`src/rtl/cdc_sync_filter.sv`:
```
// -----------------------------------------------------------------------------
// cdc_sync_filter
//
// Multi-channel input synchronizer with a per-channel stability filter and
// change strobes. Each channel is brought into the clk domain through a
// SYNC_TIMES flop chain. The synchronized value must then hold for
// STABLE_CYCLES consecutive samples before it is accepted into data_out.
// A one-cycle changed pulse marks every accepted update.
//
// Ports
//   clk          in   1                    single clock, all logic on posedge
//   reset        in   1                    synchronous, active-high
//   data_in      in   CHANNELS*DATA_WIDTH  asynchronous inputs, channel n at
//                                          [n*DATA_WIDTH +: DATA_WIDTH]
//   data_out     out  CHANNELS*DATA_WIDTH  qualified values, registered
//   changed      out  CHANNELS             per-channel 1-cycle update pulse
//   stable       out  CHANNELS             candidate has met STABLE_CYCLES
//   any_changed  out  1                    registered OR of the changed pulses
// -----------------------------------------------------------------------------
module cdc_sync_filter #(
    parameter int                    DATA_WIDTH    = 8,
    parameter int                    CHANNELS      = 4,
    parameter int                    SYNC_TIMES    = 3,
    parameter int                    STABLE_CYCLES = 4,
    parameter logic [DATA_WIDTH-1:0] RESET_VALUE   = '0
) (
    input  logic                           clk,
    input  logic                           reset,
    input  logic [CHANNELS*DATA_WIDTH-1:0] data_in,
    output logic [CHANNELS*DATA_WIDTH-1:0] data_out,
    output logic [CHANNELS-1:0]            changed,
    output logic [CHANNELS-1:0]            stable,
    output logic                           any_changed
);

    // Counter just wide enough to hold STABLE_CYCLES; it saturates there.
    localparam int                CNT_W    = $clog2(STABLE_CYCLES + 1);
    localparam logic [CNT_W-1:0]  CNT_FULL = CNT_W'(STABLE_CYCLES);
    localparam logic [CNT_W-1:0]  CNT_ONE  = CNT_W'(1);

    logic [CHANNELS-1:0] changed_d;
    logic                any_changed_d;
    logic                any_changed_q;

    for (genvar ch = 0; ch < CHANNELS; ch++) begin : g_ch

        logic [DATA_WIDTH-1:0] sync_q [SYNC_TIMES];
        logic [DATA_WIDTH-1:0] sync_d [SYNC_TIMES];
        logic [DATA_WIDTH-1:0] samp;
        logic [DATA_WIDTH-1:0] cand_q;
        logic [DATA_WIDTH-1:0] cand_d;
        logic [DATA_WIDTH-1:0] out_q;
        logic [DATA_WIDTH-1:0] out_d;
        logic [CNT_W-1:0]      cnt_q;
        logic [CNT_W-1:0]      cnt_d;
        logic                  chg_q;
        logic                  chg_d;
        logic                  full;

        // Synchronizer chain: plain shift, first stage samples the async bus.
        always_comb begin
            sync_d[0] = data_in[ch*DATA_WIDTH +: DATA_WIDTH];
            for (int i = 1; i < SYNC_TIMES; i++) begin
                sync_d[i] = sync_q[i-1];
            end
        end

        always_ff @(posedge clk) begin
            if (reset) begin
                for (int i = 0; i < SYNC_TIMES; i++) begin
                    sync_q[i] <= RESET_VALUE;
                end
            end else begin
                for (int i = 0; i < SYNC_TIMES; i++) begin
                    sync_q[i] <= sync_d[i];
                end
            end
        end

        assign samp = sync_q[SYNC_TIMES-1];
        assign full = (cnt_q == CNT_FULL);

        // Stability filter. A new synchronized value restarts the count at 1;
        // an unchanged one counts up and saturates. Acceptance looks at the
        // current (pre-update) candidate and count, so a value is accepted one
        // cycle after its count reaches full.
        always_comb begin
            cand_d = cand_q;
            cnt_d  = cnt_q;
            out_d  = out_q;
            chg_d  = 1'b0;

            if (samp != cand_q) begin
                cand_d = samp;
                cnt_d  = CNT_ONE;
            end else if (cnt_q < CNT_FULL) begin
                cnt_d = cnt_q + CNT_ONE;
            end

            // A candidate equal to the current output (return-to-old) is
            // qualified silently: no update, no pulse.
            if (full && (cand_q != out_q)) begin
                out_d = cand_q;
                chg_d = 1'b1;
            end
        end

        // Reset loads a full count so the reset value reads as stable at once
        // and any half-qualified candidate is thrown away.
        always_ff @(posedge clk) begin
            if (reset) begin
                cand_q <= RESET_VALUE;
                cnt_q  <= CNT_FULL;
                out_q  <= RESET_VALUE;
                chg_q  <= 1'b0;
            end else begin
                cand_q <= cand_d;
                cnt_q  <= cnt_d;
                out_q  <= out_d;
                chg_q  <= chg_d;
            end
        end

        assign data_out[ch*DATA_WIDTH +: DATA_WIDTH] = out_q;
        assign changed[ch]   = chg_q;
        assign stable[ch]    = full;
        assign changed_d[ch] = chg_d;
    end

    // OR of the next-state pulses so the summary lands in the same cycle as
    // the individual changed bits.
    always_comb begin
        any_changed_d = |changed_d;
    end

    always_ff @(posedge clk) begin
        if (reset) begin
            any_changed_q <= 1'b0;
        end else begin
            any_changed_q <= any_changed_d;
        end
    end

    assign any_changed = any_changed_q;

endmodule

```
`config.mk`:
```
export PLATFORM = asap7
export DESIGN_NAME = cdc_sync_filter
export DESIGN_NICKNAME = d
export VERILOG_FILES = /design/src/rtl/cdc_sync_filter.sv
export SDC_FILE = /design/constraint.sdc
export NUM_CORES = 1
export LEC_CHECK = 0
export BUFFER_PORTS_ARGS = -buffer_cell BUFx2_ASAP7_75t_R
export CAP_MARGIN = 0
export CORE_MARGIN = 1
export CORE_UTILIZATION = 30
export CORNER = BC
export DETAILED_ROUTE_END_ITERATION = 6
export GPL_TIMING_DRIVEN = 1
export REMOVE_ABC_BUFFERS = 1
export SYNTH_ARGS = -nofsm -noshare
export SYNTH_HDL_FRONTEND = slang
export SYNTH_SLANG_ARGS = --single-unit
```
`constraint.sdc`:
```
# times in ps, capacitances in fF
create_clock -name clk -period 452 [get_ports clk]
set_clock_uncertainty 10 [all_clocks]
set_input_delay 67.8 -clock clk [delete_from_list [all_inputs] [get_ports clk]]
set_output_delay 67.8 -clock clk [all_outputs]
set_load 3 [all_outputs]
```
# Yosys cells after proc, flatten, opt, wreduce, memory -nomap -nowiden
# Memories as Yosys holds them, arrays and structs flattened.
# Index checks and enable logic that the tools add are counted.
[classes]
addsub = 4
n_mul = 0
n_div = 0
magnitude_cmp = 4
n_eq_ne = 12
shift = 0
mux = 27
n_bitwise = 12
reduce_logical = 13
[op_table]
columns = ["operator", "count"]
rows = [
  ["8-bit 2-to-1 mux", 12],
  ["8-bit != test", 8],
  ["3-bit 2-to-1 mux", 8],
  ["3-bit by 1-bit adder with 3-bit output (second input constant)", 4],
  ["3-bit equality test (second input constant)", 4],
  ["3-bit less-than comparator (second input constant)", 4],
  ["1-bit bitwise OR", 12],
  ["2-bit nonzero test", 4],
  ["2-bit OR reduction", 4],
  ["1-bit 2-to-1 mux", 7],
  ["1-bit logical AND", 4],
  ["4-bit OR reduction", 1],
]
[word_totals]
register_bits = 81
latchBits = 0
ramBits = 96
mem_bits_ro = 0
inputBits = 34
out_inout_bits = 41
elab_cells = 97
mem_count = 4
[memory_table]
columns = ["name", "depth", "width", "read_ports", "rd_clocked_by_memory_dff", "write_ports", "line_no", "rtl"]
rows = [
  ["g_ch[0].sync_q", 3, 8, 3, 0, 3, "47", "logic [DATA_WIDTH-1:0] sync_q [SYNC_TIMES];"],
  ["g_ch[1].sync_q", 3, 8, 3, 0, 3, "47", ""],
  ["g_ch[2].sync_q", 3, 8, 3, 0, 3, "47", ""],
  ["g_ch[3].sync_q", 3, 8, 3, 0, 3, "47", ""],
]

# Depth between registers and ports, before layout
# Gate-level depths: netlist of run 1.
[logic_depth]
word_depth = 4
mapped_depth = 6
depth_no_buf = 5

# Worst setup path before layout of run 1
# OpenSTA, ideal clock, no wires.
[synth_path]
kind = "reg-to-reg"
from = "reg g_ch[1].cand_q[4]"
to = "reg g_ch[1].out_q[7]"
setup_time_ps = 10.1
t_arrival_ps = 178.2
required_time_ps = 431.9
setup_slack_ps = 253.7
stages_incl_launch_ff = 7
cell_sequence = "DFFHQNx1 XOR2x1 OR4x1 OAI21x1 BUFx6f NAND2x1 OA211x2"
[synth_via]
elab_chain_len = 2
[synth_lines]
columns = ["item", "line_no", "rtl"]
rows = [
  ["start, declared", "50", "logic [DATA_WIDTH-1:0] cand_q;"],
  ["start signal, assigned", "117", "cand_q <= cand_d;"],
  ["8-bit != test", "102", "if (full && (cand_q != out_q)) begin"],
  ["1-bit logical AND", "102", ""],
  ["end signal, assigned", "119", "out_q <= out_d;"],
  ["end, declared", "52", "logic [DATA_WIDTH-1:0] out_q;"],
]
# Every way passes these cells.
# A chain may end at the register's enable or synchronous reset.

# Worst setup path after layout of run 1
[layout_path]
from = "reg g_ch[3].cnt_q[2]"
to = "out stable[3]"
[layout_via]
elab_chain_len = 1
[layout_lines]
columns = ["item", "line_no", "rtl"]
rows = [
  ["start, declared", "54", "logic [CNT_W-1:0] cnt_q;"],
  ["start signal, assigned", "118", "cnt_q <= cnt_d;"],
  ["3-bit equality test", "81", "assign full = (cnt_q == CNT_FULL);"],
  ["end, declared", "32", "output logic [CHANNELS-1:0] stable,"],
]
# Every way passes these cells.

==> results of run 1 <==
## registers in the layout, summed over array words and instances (netlist names)
| register | count |
|---|---|
| any_changed | 1 |
| g_ch.cnt_q | 12 |
| g_ch.out_q | 32 |
| g_ch.sync_q | 96 |
| g_ch.chg_q | 4 |
| g_ch.cand_q | 32 |
## cell type report
type	instances	area (µm²)	area share
clock inverter	10	1.895	0.01807
clock buffer	21	4.345	0.04141
multi-input combinational	314	34.35	0.3274
inverter	74	3.251	0.03099
sequential	177	51.61	0.4919
tap	128	3.732	0.03558
timing repair buffer	78	5.730	0.05461
## power by group through the flow
stage	sequential [mW]	combinational, mW	clock, mW
floorplan	0.749	0.279	0
global placement	0.755	0.362	0
detailed placement	0.756	0.364	0
CTS	0.737	0.365	0.541
global route	0.740	0.379	0.558
finish	0.736	0.359	0.531
## through the flow
stage	cells	hold slack [ps]	power, mW
detailed placement	769	23.02	1.120
CTS	800	2.270	1.644
global placement	769	22.84	1.118
global route	802	0.3029	1.677
floorplan	565	22.41	1.029
finish	802	4.788	1.626
## kinds of logic (layout without fill, tap and decap cells)
| kind of cell | Yosys count | count (layout) | synth area share |
|---|---|---|---|
| flip-flops | 177 | 177 | 0.5625 |
| buffers and inverters | 105 | 183 | 0.06309 |
| AO/OA/AOI/OAI | 52 | 52 | 0.06483 |
| AND/OR/NAND/NOR | 194 | 194 | 0.1897 |
| XOR/XNOR | 68 | 68 | 0.1198 |
## repair_timing
action | in CTS | in global routing
hold buffers | 0 | 2
gates resized for setup | 0 | 0
endpoints found under the hold margin | 0 | 2
setup endpoints to repair | 0 | 0
## layer usage
metal / up-vias / GRT usage
M1: 1953 / -
M2: 2215 / 0.08297
M3: 117 / 0.08026
M4: 51 / 0.01910
M5: 0 / 0.01749
M6: 0 / 0
M7: - / 0
## cells in the final DEF (no fill, tap or decap), drive strengths merged, types with 8 or more instances in the layout
cell type | netlist | routed
AND2 | 32 | 32
AND4 | 9 | 9
BUF | 31 | 99
DFFHQN | 177 | 177
INV | 74 | 80
NAND2 | 32 | 32
NOR2 | 101 | 101
OA211 | 32 | 32
OAI21 | 12 | 12
OR4 | 8 | 8
XNOR2 | 32 | 32
XOR2 | 36 | 36
## critical path: cells and delay by family (launching register included)
family,cells,cell delay [ps]
DFF,1,46
buffers and inverters,2,35
and+or+nand+nor,1,26
## worst max-delay path by stage
stage	from	to	slack, ps
2_1_floorplan	reset	g_ch[0].out_q[0]	213
3_3_place_gp	reset	g_ch[3].out_q[6]	191
3_5_place_dp	reset	g_ch[3].out_q[7]	188
4_1_cts	g_ch[3].cnt_q[2]	stable[3]	202
5_1_grt	g_ch[3].cnt_q[2]	stable[3]	196
6_report	g_ch[3].cnt_q[2]	stable[3]	205
==> results.tsv, run 1 <==
stage	metric	value	unit
run_status	status	finished clean	
sta	tightestPinTransition	177.7	ps
sta	drv_slew	0	
worst_hold_path	hold_start	data_in[5]	
clock_network	cts_buffers	17	
die	fp.dieW	19.49	µm
die	ioPinCount	75	
worst_setup_path	critPathLaunchType	register	
drt	drt_pass1_iterations	3	
worst_setup_path	worst_path_max_delay_cell	DFFHQNx1	
logic_synthesis	ys_top_cells_by_count	177 x DFFHQNx1, 101 x NOR2x1, 74 x INVx1	
worst_setup_path	max_stage_delay	46	ps
grt	grt_usage	0.04071	
die	die_h	19.49	µm
placement	place_ws	187.9	ps
worst_setup_path	cp.required	374	ps
grt	overflow	0	
logic_synthesis	ys_types	20	
power_and_ir_drop	switchingPower	0.4655	mW
drt	vias	4336	
power_and_ir_drop	internal-power	1.160	mW
worst_hold_path	min_path_cells	2	
worst_setup_path	path_class	reg -> out	
drt	drt-total-wl	1185	µm
power_and_ir_drop	p_per_area	15500	nW/µm²
logic_synthesis	synthTopCellsByArea	DFFHQNx1 56%, NOR2x1 9.6%, XNOR2x2 5.6%, XOR2x2 5.2%, OA211x2 4.1%	
worst_setup_path	worstReg2RegStart	g_ch[0].cand_q[4]	
layout	syn2layout_area_growth	14.35	%
drt	wl_m4	68	µm
clock_network	insertion_delay	63	ps
sta	post-route-period-util	0.5470	
logic_synthesis	yosys_warnings	5	
die	core_area	301.4	µm²
drt	drcViolationCount	0	
layout	nets	696	
logic_synthesis	yosys.area.top_type_share	0.5625	
sta	fin_setup_tns	0	ps
power_and_ir_drop	vdd_drop_max	0.003964	V
power_and_ir_drop	swShare	0.2863	
power_and_ir_drop	power.leakage	62.67	nW
drt	routedLengthm2	504	µm
clock_network	path_clk_slew	15	ps
logic_synthesis	synthFlopType	DFFHQNx1	
worst_hold_path	min_to	g_ch[0].sync_q[0][5]	
sta	max_freq	4.044	GHz
clock_network	cts_tree	done	
layout	n_fill_cell	1315	
placement	portBuffers	74	
layout	postLayoutCoreUtil	0.3481	
logic_synthesis	synth_area_leader_cell	DFFHQNx1	
worst_setup_path	path_max_fanout	3	
layout	layout-drive-gt1-share	0.3576	
placement	place_hpwl	818.4	µm
job	cap_violations	0	
placement	gp_congestion	0.4989	
worst_hold_path	hold_path_class	in -> reg	
clock_network	postCtsSetupBuffers	0	
grt	first_global_vias	4416	
logic_synthesis	synth.most_common_cell	DFFHQNx1	
logic_synthesis	synth-seq-cells	177	
clock_network	clock_sinks	177	
drt	antenna_left	0	
drt	routedWlPerCell	1.478	µm
logic_synthesis	ys_seq_area_frac	0.5625	
sta	timing.final.hold_violations	0	
die	die_area	379.8	µm²
grt	grt_max_degree	69	
worst_setup_path	cp_cell_sequence	INVx1 > AND3x2 > BUFx2	
worst_setup_path	cp.arrival	169	ps
power_and_ir_drop	p_clk_frac	0.326	
layout	fin_area	104.9	µm²
sta	relSlewSlack	0.4448	
power_and_ir_drop	comb_power_share	0.221	
sta	rsz0062_at_grt	false	
worst_setup_path	r2r_cells	5	
worst_setup_path	worstSetupEndpointType	output port	
logic_synthesis	syn_area	91.75	µm²
die	fp-row-count	64	
layout	n_antenna_cell	0	
logic_synthesis	postSynthAreaPerCell	0.1539	µm²
drt	top_layer	M5	
die	start_util	0.3044	
logic_synthesis	syn_inst	596	
worst_setup_path	r2r_end	any_changed	
sta	fin_ws	204.7	ps
drt	first_iter_violations	80	
sta	finalSetupViolations	0	
sta	fin_crit	247.3	ps
drt	viasPerCell	5.406	
clock_network	clockRootBuffer	BUFx4	
clock_network	ctsLongestPathBuffers	2	
grt	grt_pass1_wl	1985	µm
clock_network	cts_max_level	4	
drt	dr_wl_m3	557	µm
logic_synthesis	async_flop_share	0	
power_and_ir_drop	p_seq_frac	0.453	
placement	dpl_cell_area	98.53	µm²
worst_setup_path	reg2reg_slack	230	ps
(Power assumes the default switching activity.)
==> inputs of run 2 (changes only) <==
--- a/config.mk
+++ b/config.mk
@@ -5,6 +5,7 @@
 export SDC_FILE = /design/constraint.sdc
 export NUM_CORES = 1
 export LEC_CHECK = 0
+export ABC_AREA = 1
 export BUFFER_PORTS_ARGS = -buffer_cell BUFx2_ASAP7_75t_R
 export CAP_MARGIN = 0
 export CORE_MARGIN = 1
==> constraint.sdc (replaced) <==
# times in ps, capacitances in fF
create_clock -name clk -period 230 [get_ports clk]
set_clock_uncertainty 10 [all_clocks]
set_input_delay 34.5 -clock clk [delete_from_list [all_inputs] [get_ports clk]]
set_output_delay 34.5 -clock clk [all_outputs]
set_load 3 [all_outputs]
==> run 2 against run 1 <==
- flip-flop and latch count is the same
- worst setup slack lost 190 ps
- non-clock buffer count grew 103
- wire length grew 20%
- combinational power shrank 24%
- final area grew 19%
- first-iteration DRC count grew 41%
- clock power grew 94%
- count of clock-buffer cells in the layout is the same
- via count grew 25%
- largest power group unchanged
==> results.tsv, run 2 <==
stage	metric	value	unit
run_status	status	finished clean	
grt	grt_pass1_wl	2349	µm
power_and_ir_drop	p_seq_frac	0.486	
job	cap_violations	0	
grt	grt_util_m2	0.08983	
layout	postLayoutCoreUtil	0.3666	
layout	layout-drive-gt1-share	0.3876	
clock_network	insertion_delay	65	ps
sta	fin_setup_tns	0	ps
worst_setup_path	cp_cell_sequence	INVx2 > AND3x1 > BUFx2	
power_and_ir_drop	switchingPower	0.6439	mW
layout	fin_cells	1039	
placement	post-place-cells	909	
logic_synthesis	synth_area_leader_cell	DFFHQNx1	
worst_setup_path	startpoint	g_ch[2].cnt_q[2]	
sta	finalSetupViolations	0	
die	core_area	340.1	µm²
logic_synthesis	postSynthAreaPerCell	0.1442	µm²
power_and_ir_drop	vdd_drop_max	0.006438	V
sta	fin_crit	219.5	ps
sta	drv_slew	0	
logic_synthesis	syn_inst	719	
grt	grt_max_degree	33	
placement	gp_congestion	0.5067	
layout	syn2layout_area_growth	20.25	%
worst_hold_path	hold_path_class	in -> reg	
sta	timing.final.hold_violations	0	
logic_synthesis	ys_types	21	
power_and_ir_drop	swShare	0.2534	
power_and_ir_drop	comb_power_share	0.108	
die	start_util	0.3048	
layout	fin_area	124.7	µm²
clock_network	ctsLongestPathBuffers	2	
clock_network	clock_sinks	177	
layout	n_antenna_cell	0	
drt	first_iter_violations	113	
die	fp-row-count	68	
drt	drt-total-wl	1417	µm
worst_setup_path	path_max_fanout	4	
worst_setup_path	max_stage_delay	51	ps
sta	rsz0062_at_grt	false	
logic_synthesis	synth-seq-cells	177	
layout	nets	924	
placement	portBuffers	74	
power_and_ir_drop	power.leakage	76.72	nW
clock_network	clockRootBuffer	BUFx4	
logic_synthesis	yosys_warnings	5	
drt	vias	5422	
layout	regMostFlops	g_ch.sync_q	
clock_network	postCtsSetupBuffers	0	
sta	post-route-period-util	0.9545	
die	fp.dieW	20.59	µm
worst_setup_path	crit_family	flip-flops	
grt	first_global_vias	5264	
sta	hold-worst-slack	5.683	ps
worst_hold_path	hold_start	data_in[0]	
power_and_ir_drop	p_clk_frac	0.406	
sta	tightestPinTransition	95.05	ps
die	die_h	20.59	µm
layout	seq_area	51.63	µm²
clock_network	cts_buffers	17	
worst_setup_path	critPathLaunchType	register	
logic_synthesis	ys_top_cells_by_count	177 x DFFHQNx1, 129 x NOR2x1, 101 x NAND2x1	
worst_setup_path	crit_buf_inv	2	
logic_synthesis	syn_area	103.7	µm²
logic_synthesis	synthTopCellsByArea	DFFHQNx1 50%, NOR2x1 11%, NAND2x1 8.5%, XNOR2x2 7.7%, XOR2x2 6.3%	
grt	grt_busiest_layer	M2	
layout	layout_commonest_cell	DFFHQNx1	
worst_setup_path	worstSetupEndpointType	output port	
grt	grt_usage	0.04397	
die	die_area	423.9	µm²
logic_synthesis	synthFlopType	DFFHQNx1	
clock_network	path_clk_slew	14	ps
logic_synthesis	async_flop_share	0	
placement	place_hpwl	1010	µm
worst_setup_path	cp.arrival	175	ps
grt	grt_use_m3	0.08466	
die	ioPinCount	75	
layout	largest_reg_flops	96	
layout	n_fill_cell	1555	
power_and_ir_drop	p_per_area	20390	nW/µm²
grt	grt_use_m4	0.02477	
logic_synthesis	ys_seq_area_frac	0.4979	
layout	layout_common_cells	176 x DFFHQNx1, 171 x BUFx2, 129 x NOR2x1	
logic_synthesis	yosys.area.top_type_share	0.4979	
drt	drcViolationCount	0	
drt	routedWlPerCell	1.364	µm
sta	max_freq	4.555	GHz
drt	antenna_left	0	
layout	reg_top3	g_ch.sync_q: 96 flops, g_ch.cand_q: 32 flops, g_ch.out_q: 32 flops	
logic_synthesis	synth.most_common_cell	DFFHQNx1	
worst_setup_path	path_class	reg -> out	
sta	relSlewSlack	0.7030	
worst_setup_path	worstReg2RegStart	g_ch[0].cand_q[5]	
placement	dpl_cell_area	111.7	µm²
layout	multi_input_area	45.97	µm²
grt	overflow	0	
worst_setup_path	worst_path_max_delay_cell	DFFHQNx2	
worst_setup_path	cp.required	186	ps
drt	drt_pass1_iterations	4	
clock_network	cts_tree	done	
clock_network	cts_max_level	4	
power_and_ir_drop	internal-power	1.897	mW
drt	viasPerCell	5.218	
[run 2: cell types whose count changed after synthesis, moves of 7 or more]
cell | before | now
NOR2x1 | 101 | 129
NAND2x1 | 32 | 101
OR4x1 | 8 | 0
OAI21x1 | 12 | 5
INVx1 | 74 | 83
XOR2x2 | 30 | 41
XNOR2x2 | 32 | 50
OA211x2 | 32 | 0
AOI21x1 | 4 | 41
[run 2: power groups by stage]
stage / Clock [mW] / Combinational [mW] / Sequential [mW]
3_3_place_gp: 0 / 0.240 / 1.27
6_report: 1.03 / 0.273 / 1.24
2_1_floorplan: 0 / 0.174 / 1.27
3_5_place_dp: 0 / 0.241 / 1.27
4_1_cts: 1.06 / 0.277 / 1.24
5_1_grt: 1.09 / 0.288 / 1.24
[run 2: path summary, 6_finish.rpt]
kind / endpoint / slack [ps] / depth (start not counted)
max reg2reg: any_changed / 37 / 6
min reg2reg: g_ch[2].sync_q[0][23] / 20 / 1
max: stable[2] / 10 / 3
min: g_ch[0].sync_q[0][0] / 6 / 5
[run 2: area by class of cell]
cell class | instances | area share
multi-input cells | 427 | 0.3688
clock buffers | 21 | 0.03427
inverters | 86 | 0.03064
well taps | 136 | 0.03181
repair buffers | 181 | 0.1081
clock inverters | 11 | 0.01228
flip-flops and latches | 177 | 0.4142
[run 2: through the flow]
step / setup WS (ps) / power (mW)
after floorplan: 51.03 / 1.444
after global routing: 0.8090 / 2.616
final: 10.47 / 2.541
after global placement: 38.44 / 1.512
after CTS: 6.338 / 2.571
after detailed placement: 37.70 / 1.513
[run 2: worst min-delay path, stage by stage]
cell and delay, ps:
BUFx2 10, BUFx2 12, BUFx2 12, AND2x2 12, BUFx2 12
[run 2: layer usage]
layer | wire length, µm | share of wire
M6 | 0 | 0
M7 | 0 | 0
M2 | 601 | 0.42
M4 | 94 | 0.066
M5 | 46 | 0.032
M3 | 674 | 0.48
[run 2: repair_timing]
item | in CTS | in global routing
hold buffers | 98 | 0
gates resized for setup | 0 | 1
hold endpoints to repair | 39 | 0
setup endpoints to repair | 0 | 1
[run 2: kinds of logic (layout without fill, tap and decap cells)]
family                 count (synthesis)  count (layout)  synth area share
AND/OR/NAND/NOR                      278             278            0.2370
flip-flops                           177             177            0.4979
buffers and inverters                115             299           0.05865
XOR/XNOR                              93              93            0.1442
AO/OA/AOI/OAI                         56              56           0.06231
==> inputs of run 3 (changes only) <==
--- a/config.mk
+++ b/config.mk
@@ -9,10 +9,11 @@
 export BUFFER_PORTS_ARGS = -buffer_cell BUFx2_ASAP7_75t_R
 export CAP_MARGIN = 0
 export CORE_MARGIN = 1
-export CORE_UTILIZATION = 30
+export CORE_UTILIZATION = 56
 export CORNER = BC
 export DETAILED_ROUTE_END_ITERATION = 6
 export GPL_TIMING_DRIVEN = 1
+export PLACE_DENSITY = 0.78
 export REMOVE_ABC_BUFFERS = 1
 export SYNTH_ARGS = -nofsm -noshare
 export SYNTH_HDL_FRONTEND = slang
==> run 3 against run 2 <==
- worst setup slack gained 3.2 ps
- core utilization grew 31 points
- power grew 1.5%
- hold slack gained 2.0 ps
- non-clock buffer count shrank 3
- count of clock-buffer cells in the layout grew 5
- wire length shrank 1.9%
- fmax grew 1.5%
- sequential power is essentially flat
- via count grew 2.8%
- register-to-register slack is essentially flat
- die area shrank 43%
- critical endpoint unchanged
==> results.tsv, run 3 (synthesis results as in run 2) <==
stage	metric	value	unit
run_status	status	finished clean	
drt	antenna_left	0	
grt	grt_usage	0.07435	
worst_setup_path	cp.arrival	172	ps
die	fp-row-count	50	
die	fp.dieW	15.61	µm
drt	viasPerCell	5.582	
worst_setup_path	worstReg2RegStart	g_ch[0].cand_q[5]	
layout	reg_top3	g_ch.sync_q: 96 flops, g_ch.cand_q: 32 flops, g_ch.out_q: 32 flops	
worst_setup_path	reg2reg_slack	39	ps
power_and_ir_drop	comb_power_share	0.107	
worst_setup_path	r2r_end	any_changed	
sta	tightestPinTransition	90.24	ps
drt	routedWlPerCell	1.391	µm
clock_network	path_clk_slew	14	ps
sta	timing.final.hold_violations	0	
power_and_ir_drop	swShare	0.2312	
placement	post-place-cells	870	
clock_network	postCtsSetupBuffers	0	
clock_network	cts_resized	0	
clock_network	cts_buffers	17	
placement	place_hpwl	969.3	µm
drt	drt-total-wl	1390	µm
worst_hold_path	min_to	g_ch[3].sync_q[0][0]	
clock_network	cts_tree	done	
sta	rsz0062_at_grt	false	
die	die_h	15.61	µm
grt	overflow	0	
layout	n_antenna_cell	0	
grt	first_global_vias	5849	
layout	largest_reg_flops	96	
placement	portBuffers	74	
drt	vias	5576	
worst_hold_path	hold_path_class	in -> reg	
sta	fin_crit	216.3	ps
clock_network	cts_max_level	4	
worst_setup_path	worst_path_max_delay_cell	DFFHQNx1	
worst_setup_path	path_max_fanout	4	
sta	fin_ws	13.71	ps
sta	post-route-period-util	0.9404	
worst_setup_path	cp_cell_sequence	INVx2 > AND3x1 > BUFx2	
layout	fin_cells	999	
clock_network	clockRootBuffer	BUFx4	
grt	grt_pass1_wl	2397	µm
worst_hold_path	hold_start	data_in[24]	
worst_setup_path	max_stage_delay	50	ps
power_and_ir_drop	power.leakage	77.16	nW
drt	drcViolationCount	0	
drt	first_iter_violations	72	
die	start_util	0.5665	
die	ioPinCount	75	
power_and_ir_drop	vdd_drop_max	0.007220	V
power_and_ir_drop	p_clk_frac	0.414	
sta	relSlewSlack	0.7180	
power_and_ir_drop	fin_total_pwr	2.579	mW
power_and_ir_drop	p_per_area	20880	nW/µm²
power_and_ir_drop	internal-power	1.983	mW
layout	postLayoutCoreUtil	0.6750	
clock_network	clock_sinks	177	
worst_setup_path	critPathLaunchType	register	
power_and_ir_drop	p_seq_frac	0.480	
drt	drt_pass1_iterations	3	
worst_hold_path	min_path_cells	5	
layout	syn2layout_area_growth	19.14	%
power_and_ir_drop	switchingPower	0.5964	mW
sta	fin_setup_tns	0	ps
sta	max_freq	4.623	GHz
job	cap_violations	0	
worst_setup_path	path_class	reg -> out	
layout	n_fill_cell	855	
layout	nets	921	
sta	finalSetupViolations	0	
layout	regMostFlops	g_ch.sync_q	
clock_network	insertion_delay	63	ps
layout	layout_commonest_cell	DFFHQNx1	
clock_network	ctsLongestPathBuffers	2	
grt	grt_max_degree	53	
placement	place_ws	40.54	ps
clock_network	hold_buffers	98	
layout	layout-drive-gt1-share	0.3838	
worst_setup_path	worstSetupEndpointType	output port	
worst_setup_path	r2r_cells	6	
die	die_area	243.5	µm²
sta	drv_slew	0	
placement	gp_congestion	0.5599	
die	core_area	183.0	µm²
layout	layout_common_cells	177 x DFFHQNx1, 175 x BUFx2, 129 x NOR2x1	
worst_setup_path	cp.required	186	ps
==> run 3: critical path: cells and delay by family (launching register included) <==
family / cells / cell delay, ps
buf+inv: 2 / 30
simple gates: 1 / 28
flops: 1 / 50
==> run 3: worst max path at each step <==
| stage | from | depth (start not counted) | end | slack, ps |
|---|---|---|---|---|
| floorplan | g_ch[2].cnt_q[2] | 6 | any_changed | 51 |
| detailed placement | g_ch[0].cand_q[5] | 6 | any_changed | 41 |
| finish | g_ch[2].cnt_q[2] | 3 | stable[2] | 14 |
| global route | g_ch[3].cnt_q[1] | 4 | stable[3] | 6 |
| global placement | g_ch[0].cand_q[5] | 6 | any_changed | 41 |
| CTS | g_ch[3].cnt_q[1] | 4 | stable[3] | 12 |
==> run 3: final cells by class <==
class | instances | area, µm² | area share
Timing Repair Buffer | 178 | 13.56 | 0.1098
Clock inverter | 5 | 0.4228 | 0.003423
Clock buffer | 26 | 5.205 | 0.04214
Tap cell | 100 | 2.916 | 0.02361
Sequential cell | 177 | 51.61 | 0.4179
Inverter | 86 | 3.820 | 0.03093
Multi-Input combinational cell | 427 | 45.97 | 0.3722
==> run 3: metal layers <==
metal / track usage / up-vias / wire (µm)
M1: - / 2457 / -
M2: 0.1415 / 2911 / 513
M3: 0.1630 / 152 / 731
M4: 0.02995 / 56 / 87
M5: 0.02712 / 0 / 57
M6: 0 / 0 / 0
M7: 0 / - / 0
==> run 3: metrics by stage <==
| step | cell area (µm²) | hold slack (ps) |
|---|---|---|
| floorplan | 101.4 | 19.23 |
| global placement | 110.7 | 22.90 |
| detailed placement | 110.7 | 23.05 |
| CTS | 123.5 | 5.467 |
| global route | 123.5 | 4.672 |
| finish | 123.5 | 7.693 |
==> run 3: power by group through the flow <==
stage / combinational (mW) / sequential, mW / clock, mW
floorplan: 0.174 / 1.27 / 0
finish: 0.275 / 1.24 / 1.07
detailed placement: 0.239 / 1.27 / 0
CTS: 0.276 / 1.24 / 1.08
global route: 0.288 / 1.24 / 1.11
global placement: 0.236 / 1.27 / 0
